`src/rtl/gesture_vend_ctrl.sv`:
```
// Gesture-driven vending controller.
// A customer browses four items with a "next" gesture, pays with 5/10 coin
// gestures, then confirms. The controller either vends (returning change) or
// refunds. Idle customers are timed out, and the result is shown for a fixed
// dwell time.
//
// Ports:
//   clk        - sole clock, rising edge
//   rst        - asynchronous active-high reset
//   flag[3:0]  - one-cycle gesture pulses: [0] coin 5, [1] coin 10,
//                [2] select-next, [3] confirm/cancel
//   price_put  - amount paid so far
//   price_need - price of the selected item
//   price_out  - change (vend) or refund amount
//   led_value  - {vend_ok, item one-hot[3:0]}
module gesture_vend_ctrl #(
  parameter int unsigned PRICE0      = 15,
  parameter int unsigned PRICE1      = 20,
  parameter int unsigned PRICE2      = 25,
  parameter int unsigned PRICE3      = 35,
  parameter int unsigned TIMEOUT_CYC = 500_000_000,
  parameter int unsigned SHOW_CYC    = 150_000_000
) (
  input  logic       clk,
  input  logic       rst,
  input  logic [3:0] flag,
  output logic [6:0] price_put,
  output logic [6:0] price_need,
  output logic [6:0] price_out,
  output logic [4:0] led_value
);

  localparam int unsigned CntMax = (TIMEOUT_CYC > SHOW_CYC) ? TIMEOUT_CYC : SHOW_CYC;
  localparam int unsigned CntW   = $clog2(CntMax + 1);

  typedef enum logic [2:0] {StIdle, StSelect, StPay, StVend, StRefund} state_e;

  state_e          state_q, state_d;
  logic [1:0]      item_q, item_d;
  // Shared between the idle timeout (SELECT/PAY) and the dwell (VEND/REFUND).
  logic [CntW-1:0] cnt_q, cnt_d;
  logic [6:0]      put_q, put_d;
  logic [6:0]      need_q, need_d;
  logic [6:0]      out_q, out_d;
  logic [4:0]      led_q, led_d;

  logic       ev_valid, ev_coin, ev_next, ev_conf;
  logic [7:0] coin_sum;
  logic [6:0] put_coin;

  function automatic logic [6:0] price_of(input logic [1:0] item);
    logic [6:0] p;
    unique case (item)
      2'd0:    p = 7'(PRICE0);
      2'd1:    p = 7'(PRICE1);
      2'd2:    p = 7'(PRICE2);
      default: p = 7'(PRICE3);
    endcase
    return p;
  endfunction

  // Multi-bit or empty flag words are not events.
  assign ev_valid = $onehot(flag);
  assign ev_coin  = ev_valid & (flag[0] | flag[1]);
  assign ev_next  = ev_valid & flag[2];
  assign ev_conf  = ev_valid & flag[3];

  // 8-bit sum so the clamp sees the true total.
  assign coin_sum = {1'b0, put_q} + (flag[1] ? 8'd10 : 8'd5);
  assign put_coin = (coin_sum > 8'd99) ? 7'd99 : coin_sum[6:0];

  always_comb begin
    state_d = state_q;
    item_d  = item_q;
    cnt_d   = cnt_q;
    put_d   = put_q;
    need_d  = need_q;
    out_d   = out_q;

    unique case (state_q)
      StIdle: begin
        if (ev_next) begin
          state_d = StSelect;
          item_d  = 2'd0;
          need_d  = price_of(2'd0);
          put_d   = 7'd0;
          out_d   = 7'd0;
          cnt_d   = '0;
        end
      end

      StSelect, StPay: begin
        if (ev_valid) begin
          cnt_d = '0;
          if (ev_next) begin
            // Item is locked once money is in.
            if (state_q == StSelect) begin
              item_d = item_q + 2'd1;
              need_d = price_of(item_q + 2'd1);
            end
          end else if (ev_coin) begin
            state_d = StPay;
            put_d   = put_coin;
          end else if (ev_conf) begin
            if (state_q == StSelect) begin
              state_d = StIdle;
              item_d  = 2'd0;
              need_d  = 7'd0;
              put_d   = 7'd0;
              out_d   = 7'd0;
            end else if (put_q >= need_q) begin
              state_d = StVend;
              out_d   = put_q - need_q;
            end else begin
              state_d = StRefund;
              out_d   = put_q;
            end
          end
        end else if (cnt_q == CntW'(TIMEOUT_CYC - 1)) begin
          state_d = StRefund;
          out_d   = put_q;
          cnt_d   = '0;
        end else begin
          cnt_d = cnt_q + 1'b1;
        end
      end

      StVend, StRefund: begin
        if (cnt_q == CntW'(SHOW_CYC - 1)) begin
          state_d = StIdle;
          item_d  = 2'd0;
          need_d  = 7'd0;
          put_d   = 7'd0;
          out_d   = 7'd0;
          cnt_d   = '0;
        end else begin
          cnt_d = cnt_q + 1'b1;
        end
      end

      default: begin
        state_d = StIdle;
        item_d  = 2'd0;
        need_d  = 7'd0;
        put_d   = 7'd0;
        out_d   = 7'd0;
        cnt_d   = '0;
      end
    endcase

    // LEDs are registered from the next state so they change with the other outputs.
    led_d = 5'd0;
    unique case (state_d)
      StSelect, StPay: led_d = {1'b0, 4'b0001 << item_d};
      StVend:          led_d = {1'b1, 4'b0001 << item_d};
      default:         led_d = 5'd0;
    endcase
  end

  always_ff @(posedge clk or posedge rst) begin
    if (rst) begin
      state_q <= StIdle;
      item_q  <= 2'd0;
      cnt_q   <= '0;
      put_q   <= 7'd0;
      need_q  <= 7'd0;
      out_q   <= 7'd0;
      led_q   <= 5'd0;
    end else begin
      state_q <= state_d;
      item_q  <= item_d;
      cnt_q   <= cnt_d;
      put_q   <= put_d;
      need_q  <= need_d;
      out_q   <= out_d;
      led_q   <= led_d;
    end
  end

  assign price_put  = put_q;
  assign price_need = need_q;
  assign price_out  = out_q;
  assign led_value  = led_q;

endmodule

```
`config.mk`:
```
export PLATFORM = ihp-sg13g2
export DESIGN_NAME = gesture_vend_ctrl
export DESIGN_NICKNAME = d
export VERILOG_FILES = /design/src/rtl/gesture_vend_ctrl.sv
export SDC_FILE = /design/constraint.sdc
export NUM_CORES = 1
export LEC_CHECK = 0
export BUFFER_PORTS_ARGS = -buffer_cell sg13g2_buf_2
export CAP_MARGIN = 20
export CORE_ASPECT_RATIO = 1.25
export CORE_MARGIN = 20
export CORE_UTILIZATION = 35
export CTS_BUF_LIST = sg13g2_buf_4 sg13g2_buf_8
export CTS_CLUSTER_SIZE = 7
export DETAILED_ROUTE_END_ITERATION = 7
export PLACE_DENSITY = 0.62
export SYNTH_ARGS = -nofsm -noshare
export SYNTH_HDL_FRONTEND = slang
export SYNTH_SLANG_ARGS = --single-unit
```
`constraint.sdc`:
```
create_clock -name clk -period 1.7 [get_ports clk]
set_input_delay 0 -clock clk [delete_from_list [all_inputs] [get_ports clk]]
set_output_delay 0 -clock clk [all_outputs]
set_load 0.02 [all_outputs]
```
==> results of run 1 <==
==> cells by family after synthesis <==
family / share of synthesized area [%]
other: 0.1047
XOR/XNOR: 4.188
flip-flops: 41.69
AND/OR/NAND/NOR: 30.91
AO/OA/AOI/OAI: 15.96
buffers and inverters: 7.145
==> final cells by class <==
class / instances / area [um^2] / area share, %
inverter: 26 / 141.5 / 1.832
timing repair buffer: 83 / 671.3 / 8.690
clock inverter: 5 / 27.22 / 0.3523
tie: 1 / 7.258 / 0.09394
clock buffer: 17 / 401.0 / 5.190
sequential: 59 / 2890 / 37.41
multi-input combinational: 368 / 3587 / 46.43
==> state kept, by name (all words and copies together), names as in the netlist <==
register    flops
state_q         3
price_out       7
price_need      6
item_q          2
price_put       7
cnt_q          29
led_value       5
==> where the power goes <==
| part | switching, W | internal (W) |
|---|---|---|
| registers | 0.0000482 | 0.00195 |
| logic | 0.0000846 | 0.0000512 |
| clock network | 0.000425 | 0.000734 |
| total | 0.000557 | 0.00274 |
==> critical path, delay by kind of cell (launching register included) <==
kind | cells | cell delay, ns
AO/OA/AOI/OAI | 3 | 0.32
buffers and inverters | 1 | 0.13
flip-flops | 1 | 0.25
AND/OR/NAND/NOR | 4 | 0.78
==> per-layer routing <==
metal	global-route usage, %	vias up	wire length [um]
Metal1	-	1879	-
Metal2	17.23	1725	8203
Metal3	8.164	132	5510
Metal4	0.4016	0	760
Metal5	0	-	0
==> metrics by stage <==
step	instances	worst slack, ns	power (W)	area, um^2	hold slack (ns)
floorplan	495	0.09487	0.002115	6933	0.1918
global placement	532	0.05337	0.002146	7205	0.2464
detailed placement	532	-0.01087	0.002154	7205	0.2474
CTS	556	0.005045	0.003314	7650	0.1594
global route	559	0.005300	0.003400	7726	0.1632
finish	559	0.09258	0.003298	7726	0.1491
==> cells in the mapped netlist (all sizes together) (12+ instances only) <==
master and instances:
nand2 46, nor3 19, nand4 12, dfrbpq 59
a21oi 32, buf 41, inv 26, and2 12
nand3 29, nand2b 19, nor2b 15, o21ai 61
nor2 37
==> worst max-delay path by stage <==
stage / from / endpoint / slack [ns] / depth (start not counted)
6_report: cnt_q[8]$_DFFE_PP0P_ / price_out[2]$_DFFE_PP0P_ / 0.09 / 8
5_1_grt: price_need[0]$_DFFE_PP0P_ / price_out[5]$_DFFE_PP0P_ / 0.005 / 8
4_1_cts: cnt_q[2]$_DFFE_PP0P_ / price_out[5]$_DFFE_PP0P_ / 0.005 / 7
3_5_place_dp: cnt_q[1]$_DFFE_PP0P_ / price_put[6]$_DFFE_PP0P_ / -0.01 / 7
3_3_place_gp: cnt_q[2]$_DFFE_PP0P_ / price_put[6]$_DFFE_PP0P_ / 0.05 / 7
2_1_floorplan: cnt_q[0]$_DFFE_PP0P_ / price_put[6]$_DFFE_PP0P_ / 0.09 / 10
==> timing repair <==
action | in CTS | in global routing
endpoints found under the setup margin | 1 | 29
pin swaps | 1 | 5
gates resized for setup | 0 | 8
hold buffers | 0 | 0
setup buffers | 2 | 3
==> results.yml, run 1 <==
global_route:
  grt_pass1_wl_um: 23250
  grt_max_degree: 17
  grt_remaining_overflow: 0
  antenna_found_initial: 0
  grt_pass1_vias: 3621
  grt_usage_pct: 6.145
routing:
  num_vias: 3736
  drt_iter0_drc: 212
  totalWireLength_um: 14480
  postRouteAntennaNets: 0
  drc: 0
  wl_per_cell_um: 25.89
  dr.pass1.iters: 4
  vias_per_cell: 6.683
pwr:
  p_leak_nw: 732.3
  power_density_nw_per_um2: 426.9
  ir_drop_mv: 8.071
worst_setup_path:
  cp_common_cell: "o21ai_1"
  critPathMaxFanout: 6
  slowest_stage: "or4_1"
  crit_arrival_ns: 1.70
  regToRegStartpoint: "cnt_q[8]$_DFFE_PP0P_"
  ff2ff_setup_slack_ns: 0.09
  worstPathCellList: "nor2b_1 -> nand4_1 -> or4_1 -> a221oi_1 -> buf_2 -> and2_1 -> o21ai_1 -> o21ai_1"
  start_kind: "flop"
  worst_r2r_endpoint: "price_out[2]$_DFFE_PP0P_"
  critPathKind: "flop to flop"
  cp.required_ns: 1.80
  max_stage_delay_ns: 0.29
  reg2regPathDepth: 8
  worstSetupEndpointType: "flop"
synthesis:
  ys_seq_area_share_pct: 41.69
  yosysUniqueCellTypes: 33
  syn_area_um2: 6933
  synth_ff_type: "dfrbpq_1"
  synth.area.top_cells: "dfrbpq_1 42%, o21ai_1 8.0%, nand2_1 4.7%, a21oi_1 4.2%, nand3_1 3.8%"
  synthCells: 495
  synthesis.nets: 501
  ys_ff_latch: 59
  ys_warn_count: 1
  syn_avg_cell_area_um2: 14.01
  yosys.area.top_type_share_pct: 41.69
  synth_top_area_cell: "dfrbpq_1"
place:
  place_hpwl_um: 11190
  port_buffers: 30
  globalplace.congestion: 0.5100
final_layout:
  area_growth_pct: 11.44
  nets: 562
  diodes: 0
  fillers: 1212
  fin_util_pct: 40.79
  mostFrequentLayoutCell: "o21ai_1"
  final_cell_mix: "61 x o21ai_1, 59 x dfrbpq_1, 45 x nand2_1, 45 x buf_1, 38 x buf_2"
  drive_gt1_share_pct: 11.45
clock_network:
  cts_sinks: 59
  clkTransAtPathRegs_ns: 0.03
  clockBufferDepth: 2
  clk_latency_ns: 0.23
  cts_tree: "done"
  root_buffer: "buf_8"
  cts_buffers: 17
  htree_levels: 4
timing:
  period_needed_ns: 1.607
  worst_slew_pin_slew_ns: 0.2769
  setup_viol: 0
  drv_fanout: 1
  relSlewSlack_pct: 88.96
  maxSlewViolCount: 0
  grt_setup_unrepaired: "false"
  hold_violations: 0
  setup_tns_ns: 0
  fin_crit_sh_pct: 94.55
  finClkSkew_ns: 0.004773
  fmax_ghz: 0.6221
die:
  core_area_um2: 18940
  fp.dieW_um: 165.9
  start_util_pct: 36.60
  io_pins: 32
  rows: 40
  nWellTaps: 0
  die_h_um: 197.4
  dieArea_um2: 32740
status:
  violations: "max-fanout violations"
  status: "complete, but fails checks"
worst_hold_path:
  min_path_type: "primary input to async pin"
job:
  cap_violations: 0
Power figures use the tool's default switching activity.
==> run 2: changes to the inputs <==
- CORE_MARGIN: 20 -> unset
==> results.yml, run 2 (synthesis gave the netlist of run 1 again) <==
final_layout:
  drive_gt1_share_pct: 11.35
  final_cell_mix: "61 x o21ai_1, 59 x dfrbpq_1, 50 x buf_1, 45 x nand2_1, 37 x buf_2"
  nets: 567
  largest_reg_flops: 29
  area_growth_pct: 11.88
  finalInstanceArea_um2: 7757
  diodes: 0
  final_cell_count_no_fill: 564
  largest-register: "cnt_q"
  mostFrequentLayoutCell: "o21ai_1"
clock_network:
  clockBufferDepth: 2
  cts_sinks: 59
  clkTransAtPathRegs_ns: 0.03
  htree_levels: 4
  cts_buffers: 17
  holdBufCountCts: 0
  clk_latency_ns: 0.23
  cts_tree: "done"
  root_buffer: "buf_8"
timing:
  fin_hold_ws_ns: 0.08485
  worst_slew_pin_slew_ns: 0.3676
  relSlewSlack_pct: 85.34
  grt_setup_unrepaired: "true"
  fin_ws_ns: 0.08619
  fmax_ghz: 0.6197
  fin_crit_sh_pct: 94.93
  period_needed_ns: 1.614
  setup_viol: 0
  hold_violations: 0
  drv_fanout: 1
  finClkSkew_ns: 0.005349
  maxSlewViolCount: 0
  setup_tns_ns: 0
routing:
  drt_iter0_drc: 243
  wl_metal2_um: 7850
  dr.pass1.iters: 5
  num_vias: 3785
  route.metal4.wl_um: 932
  postRouteAntennaNets: 0
  vias_per_cell: 6.711
  wl_per_cell_um: 25.42
  totalWireLength_um: 14340
  routed-wl-metal3_um: 5482
  drc: 0
worst_hold_path:
  min_path_type: "primary input to async pin"
place:
  place_area_um2: 7232
  port_buffers: 30
  dpl_worst_slack_ns: 0.04669
  globalplace.congestion: 0.4693
  dp_cells: 536
  place_hpwl_um: 11130
global_route:
  grt_pass1_wl_um: 22860
  grt_remaining_overflow: 0
  grt_usage_pct: 6.482
  grt_pass1_vias: 3513
  grt_max_degree: 17
  antenna_found_initial: 0
status:
  violations: "max-fanout violations"
  status: "complete, but fails checks"
worst_setup_path:
  worstSetupEndpointType: "flop"
  critPathKind: "flop to flop"
  ff2ff_setup_slack_ns: 0.09
  cp.required_ns: 1.80
  crit_arrival_ns: 1.71
  start_kind: "flop"
  critPathMaxFanout: 7
job:
  cap_violations: 0
pwr:
  p_leak_nw: 757.1
  power_density_nw_per_um2: 425.7
  ir_drop_mv: 6.853
die:
  nWellTaps: 0
  fp.dieW_um: 160.9
  core_area_um2: 19420
  die_h_um: 192.4
  io_pins: 32
  dieArea_um2: 30950
  start_util_pct: 35.71
  rows: 41
run 2: area by class of cell:
cell class                      instances  area, um^2
Sequential cell                        59        2890
Fill cell                            1248       11660
Clock buffer                           17       401.0
Timing Repair Buffer                   88       713.1
Clock inverter                          5       27.22
Inverter                               26       141.5
Multi-Input combinational cell        368        3576
Tie cell                                1       7.258
run 2: critical path: stages (launching register included):
cell      delay [ns]
dfrbpq_1        0.25
or4_1           0.20
or4_1           0.21
or4_1           0.21
buf_1           0.11
nor2_1          0.07
o21ai_1         0.11
nor3_1          0.23
nor3_1          0.10
run 2: path summary, 6_finish.rpt:
check	startpoint	to	cells past startpoint
min in group clk	flag[1]	price_put[0]$_DFFE_PP0P_	4
worst min-delay path	rst	state_q[2]$_DFF_PP0_	2
worst min register to register	price_out[6]$_DFFE_PP0P_	price_out[6]$_DFFE_PP0P_	2
max in group asynchronous	rst	cnt_q[10]$_DFFE_PP0P_	4
worst max register to register	cnt_q[12]$_DFFE_PP0P_	led_value[0]$_DFF_PP0_	8
worst max-delay path	cnt_q[12]$_DFFE_PP0P_	led_value[0]$_DFF_PP0_	8
run 2: per-layer routing:
metal | share of wire (%) | global-route usage [%]
Metal5 | 0.50 | 0
Metal4 | 6.5 | 0.1040
Metal3 | 38 | 8.762
Metal2 | 55 | 18.29
run 2: per-stage QoR:
step | util (%) | power (W)
after floorplan | - | 0.002115
after global placement | 37.25 | 0.002150
after detailed placement | 37.25 | 0.002157
after CTS | 39.45 | 0.003326
after global routing | 39.95 | 0.003414
final | 39.95 | 0.003302
run 2: repair_timing:
action	in CTS	in global routing
setup buffers	0	6
gates resized for setup	0	7
setup endpoints to repair	0	30
run 2: report_power, final:
group	internal, W	switching, W
clock network	0.000734	0.000425
logic	0.0000523	0.0000874
registers	0.00195	0.0000475
total	0.00274	0.000560
==> run 3: changes to the inputs <==
- ABC_AREA: unset -> 1
- CORE_MARGIN: unset -> 18
==> results.yml, run 3 <==
status:
  status: "complete, but fails checks"
  violations: "max-fanout violations, negative setup slack"
die:
  nWellTaps: 0
  core_area_um2: 16750
  die_h_um: 182.4
  fp.dieW_um: 153.1
  start_util_pct: 35.82
  dieArea_um2: 27930
  rows: 38
  io_pins: 32
worst_setup_path:
  critPathKind: "flop to flop"
  cp.required_ns: 1.81
  max_stage_delay_ns: 0.18
  crit_family: "simple AND/OR/NAND/NOR gates"
  cp_common_cell: "nand2_2"
  slowest_stage: "dfrbpq_1"
  worstPathCellList: "nand3_1 -> inv_2 -> nand2_2 -> nor2_2 -> nand2_2 -> nor3_2 -> buf_1 -> nand4_1 -> buf_1 -> and2_1 -> a221oi_1 -> nand2_2 -> nor2_2 -> nor3_1"
  crit_arrival_ns: 1.83
  start_kind: "flop"
  critical_path_buf_inv_count: 3
  critPathMaxFanout: 4
  worstSetupEndpointType: "flop"
final_layout:
  fin_util_pct: 42.93
  largest_reg_flops: 29
  area_growth_pct: 19.83
  final_cell_mix: "65 x inv_1, 58 x dfrbpq_1, 53 x nand2_1, 49 x buf_1"
  mostFrequentLayoutCell: "inv_1"
  diodes: 0
  fillers: 1061
  nets: 530
  largest-register: "cnt_q"
  drive_gt1_share_pct: 19.54
timing:
  maxSlewViolCount: 0
  setup_tns_ns: -0.08868
  grt_setup_unrepaired: "true"
  finClkSkew_ns: 0.01078
  fin_ws_ns: -0.02440
  relSlewSlack_pct: 90.11
  hold_violations: 0
  drv_fanout: 1
  fmax_ghz: 0.5799
  setup_viol: 6
  period_needed_ns: 1.724
  worst_slew_pin_slew_ns: 0.2479
  fin_crit_sh_pct: 101.4
synthesis:
  ys_seq_area_share_pct: 48.16
  synth.area.top_cells: "dfrbpq_1 48%, nand2_1 7.3%, inv_1 6.0%, o21ai_1 5.7%, nor2_1 4.7%"
  yosysUniqueCellTypes: 28
  synthCells: 421
  synth_top_area_cell: "dfrbpq_1"
  syn_area_um2: 6002
  synth_ff_type: "dfrbpq_1"
  yosys.area.top_type_share_pct: 48.16
  syn_avg_cell_area_um2: 14.26
  ys_warn_count: 1
  synthTopCellsByCount: "66 x inv_1, 60 x nand2_1, 59 x dfrbpq_1"
  ys_ff_latch: 59
  yosysMostFrequentCell: "inv_1"
  synthesis.nets: 427
clock_network:
  cts_tree: "done"
  root_buffer: "buf_8"
  htree_levels: 4
  cts_sinks: 59
  holdBufCountCts: 0
  clkTransAtPathRegs_ns: 0.03
  clk_latency_ns: 0.23
  cts_buffers: 17
  clockBufferDepth: 2
place:
  globalplace.congestion: 0.4923
  place_hpwl_um: 9241
  port_buffers: 30
routing:
  num_vias: 3128
  drc: 0
  drt_iter0_drc: 154
  routed-wl-metal3_um: 4608
  wl_per_cell_um: 22.59
  dr.pass1.iters: 4
  wl_metal2_um: 6852
  postRouteAntennaNets: 0
  totalWireLength_um: 11900
  route.metal4.wl_um: 442
  vias_per_cell: 5.935
global_route:
  grt_max_degree: 17
  grt_usage_pct: 5.967
  grt_pass1_wl_um: 18580
  grt_remaining_overflow: 0
  antenna_found_initial: 0
  grt_pass1_vias: 2951
pwr:
  p_leak_nw: 625.1
  ir_drop_mv: 8.051
  power_density_nw_per_um2: 738.3
worst_hold_path:
  min_path_type: "primary input to flop"
job:
  cap_violations: 0
==> run 3: changes by cell type in the layout (fill, tap and decap cells not counted), moves of 12 or more <==
| cell | delta |
|---|---|
| inv_1 | +34 |
| nor2b_1 | -12 |
| nand2b_1 | -13 |
| o21ai_1 | -23 |
| nor2_2 | +13 |
| nand2_2 | +14 |
==> run 3: report_power, final <==
| group | switching (W) | total (W) | internal (W) |
|---|---|---|---|
| Combinational | 0.00121 | 0.00186 | 0.000654 |
| Sequential | 0.000102 | 0.00230 | 0.00220 |
| Clock | 0.000410 | 0.00114 | 0.000733 |
==> run 3: path summary, 6_finish.rpt <==
kind,startpoint,to,slack (ns),depth (start not counted)
max in group asynchronous,rst,led_value[1]$_DFF_PP0_,1.08,4
worst min register to register,price_out[2]$_DFFE_PP0P_,price_out[2]$_DFFE_PP0P_,0.29,2
worst max register to register,cnt_q[0]$_DFFE_PP0P_,led_value[0]$_DFF_PP0_,-0.02,14
worst min-delay path,flag[2],price_need[3]$_DFFE_PP0P_,0.09,5
min in group asynchronous,rst,price_put[2]$_DFFE_PP0P_,0.10,2
worst max-delay path,cnt_q[0]$_DFFE_PP0P_,led_value[0]$_DFF_PP0_,-0.02,14
==> run 3: tightest hold or removal path: cells and delay by family <==
family / cells / cell delay [ns]
buffers and inverters: 1 / 0.07
AO/OA/AOI/OAI: 1 / 0.05
AND/OR/NAND/NOR: 3 / 0.16
==> run 3: per-layer routing <==
metal | vias up | part of all wire, % | GRT usage [%]
Metal5 | - | 0 | 0
Metal4 | 0 | 3.7 | 0.03294
Metal3 | 91 | 39 | 8.085
Metal2 | 1387 | 58 | 16.88
Metal1 | 1650 | - | -
==> run 3: logic make-up (layout without fill, tap and decap cells) <==
logic type      after synthesis  in the layout  share of synthesized area (%)
other cells                   1              1                         0.1209
compound gates               78             78                          12.69
flops                        59             59                          48.16
simple gates                188            188                          26.88
xor+xnor                     21             21                          5.079
buf+inv                      74            180                          7.074
==> run 3: stage by stage <==
step                      std cells  total power [W]  instance area, um^2  hold slack, ns  setup WS (ns)
final                           527         0.005310                 7192         0.08920       -0.02440
after global routing            527         0.005625                 7192         0.08808        -0.1896
after CTS                       503         0.005190                 6913         0.08221       0.003694
after detailed placement        481         0.004035                 6485          0.2429      -0.001456
after global placement          481         0.004011                 6485          0.2503        0.03977
after floorplan                 421         0.003473                 6002          0.1918         0.1451
==> run 3: layout make-up <==
type | count | area, um^2 | share of cell area [%]
repair buffers | 87 | 700.4 | 9.738
inverters | 71 | 410.1 | 5.701
clock inverters | 5 | 27.22 | 0.3784
multi-input cells | 287 | 2754 | 38.29
flip-flops and latches | 59 | 2892 | 40.21
tie cells | 1 | 7.258 | 0.1009
clock buffers | 17 | 401.0 | 5.575
==> run 3: repair_timing <==
action                                  CTS  global route
gates resized for setup                   0            34
setup buffers                             0            26
endpoints found under the setup margin    0            43
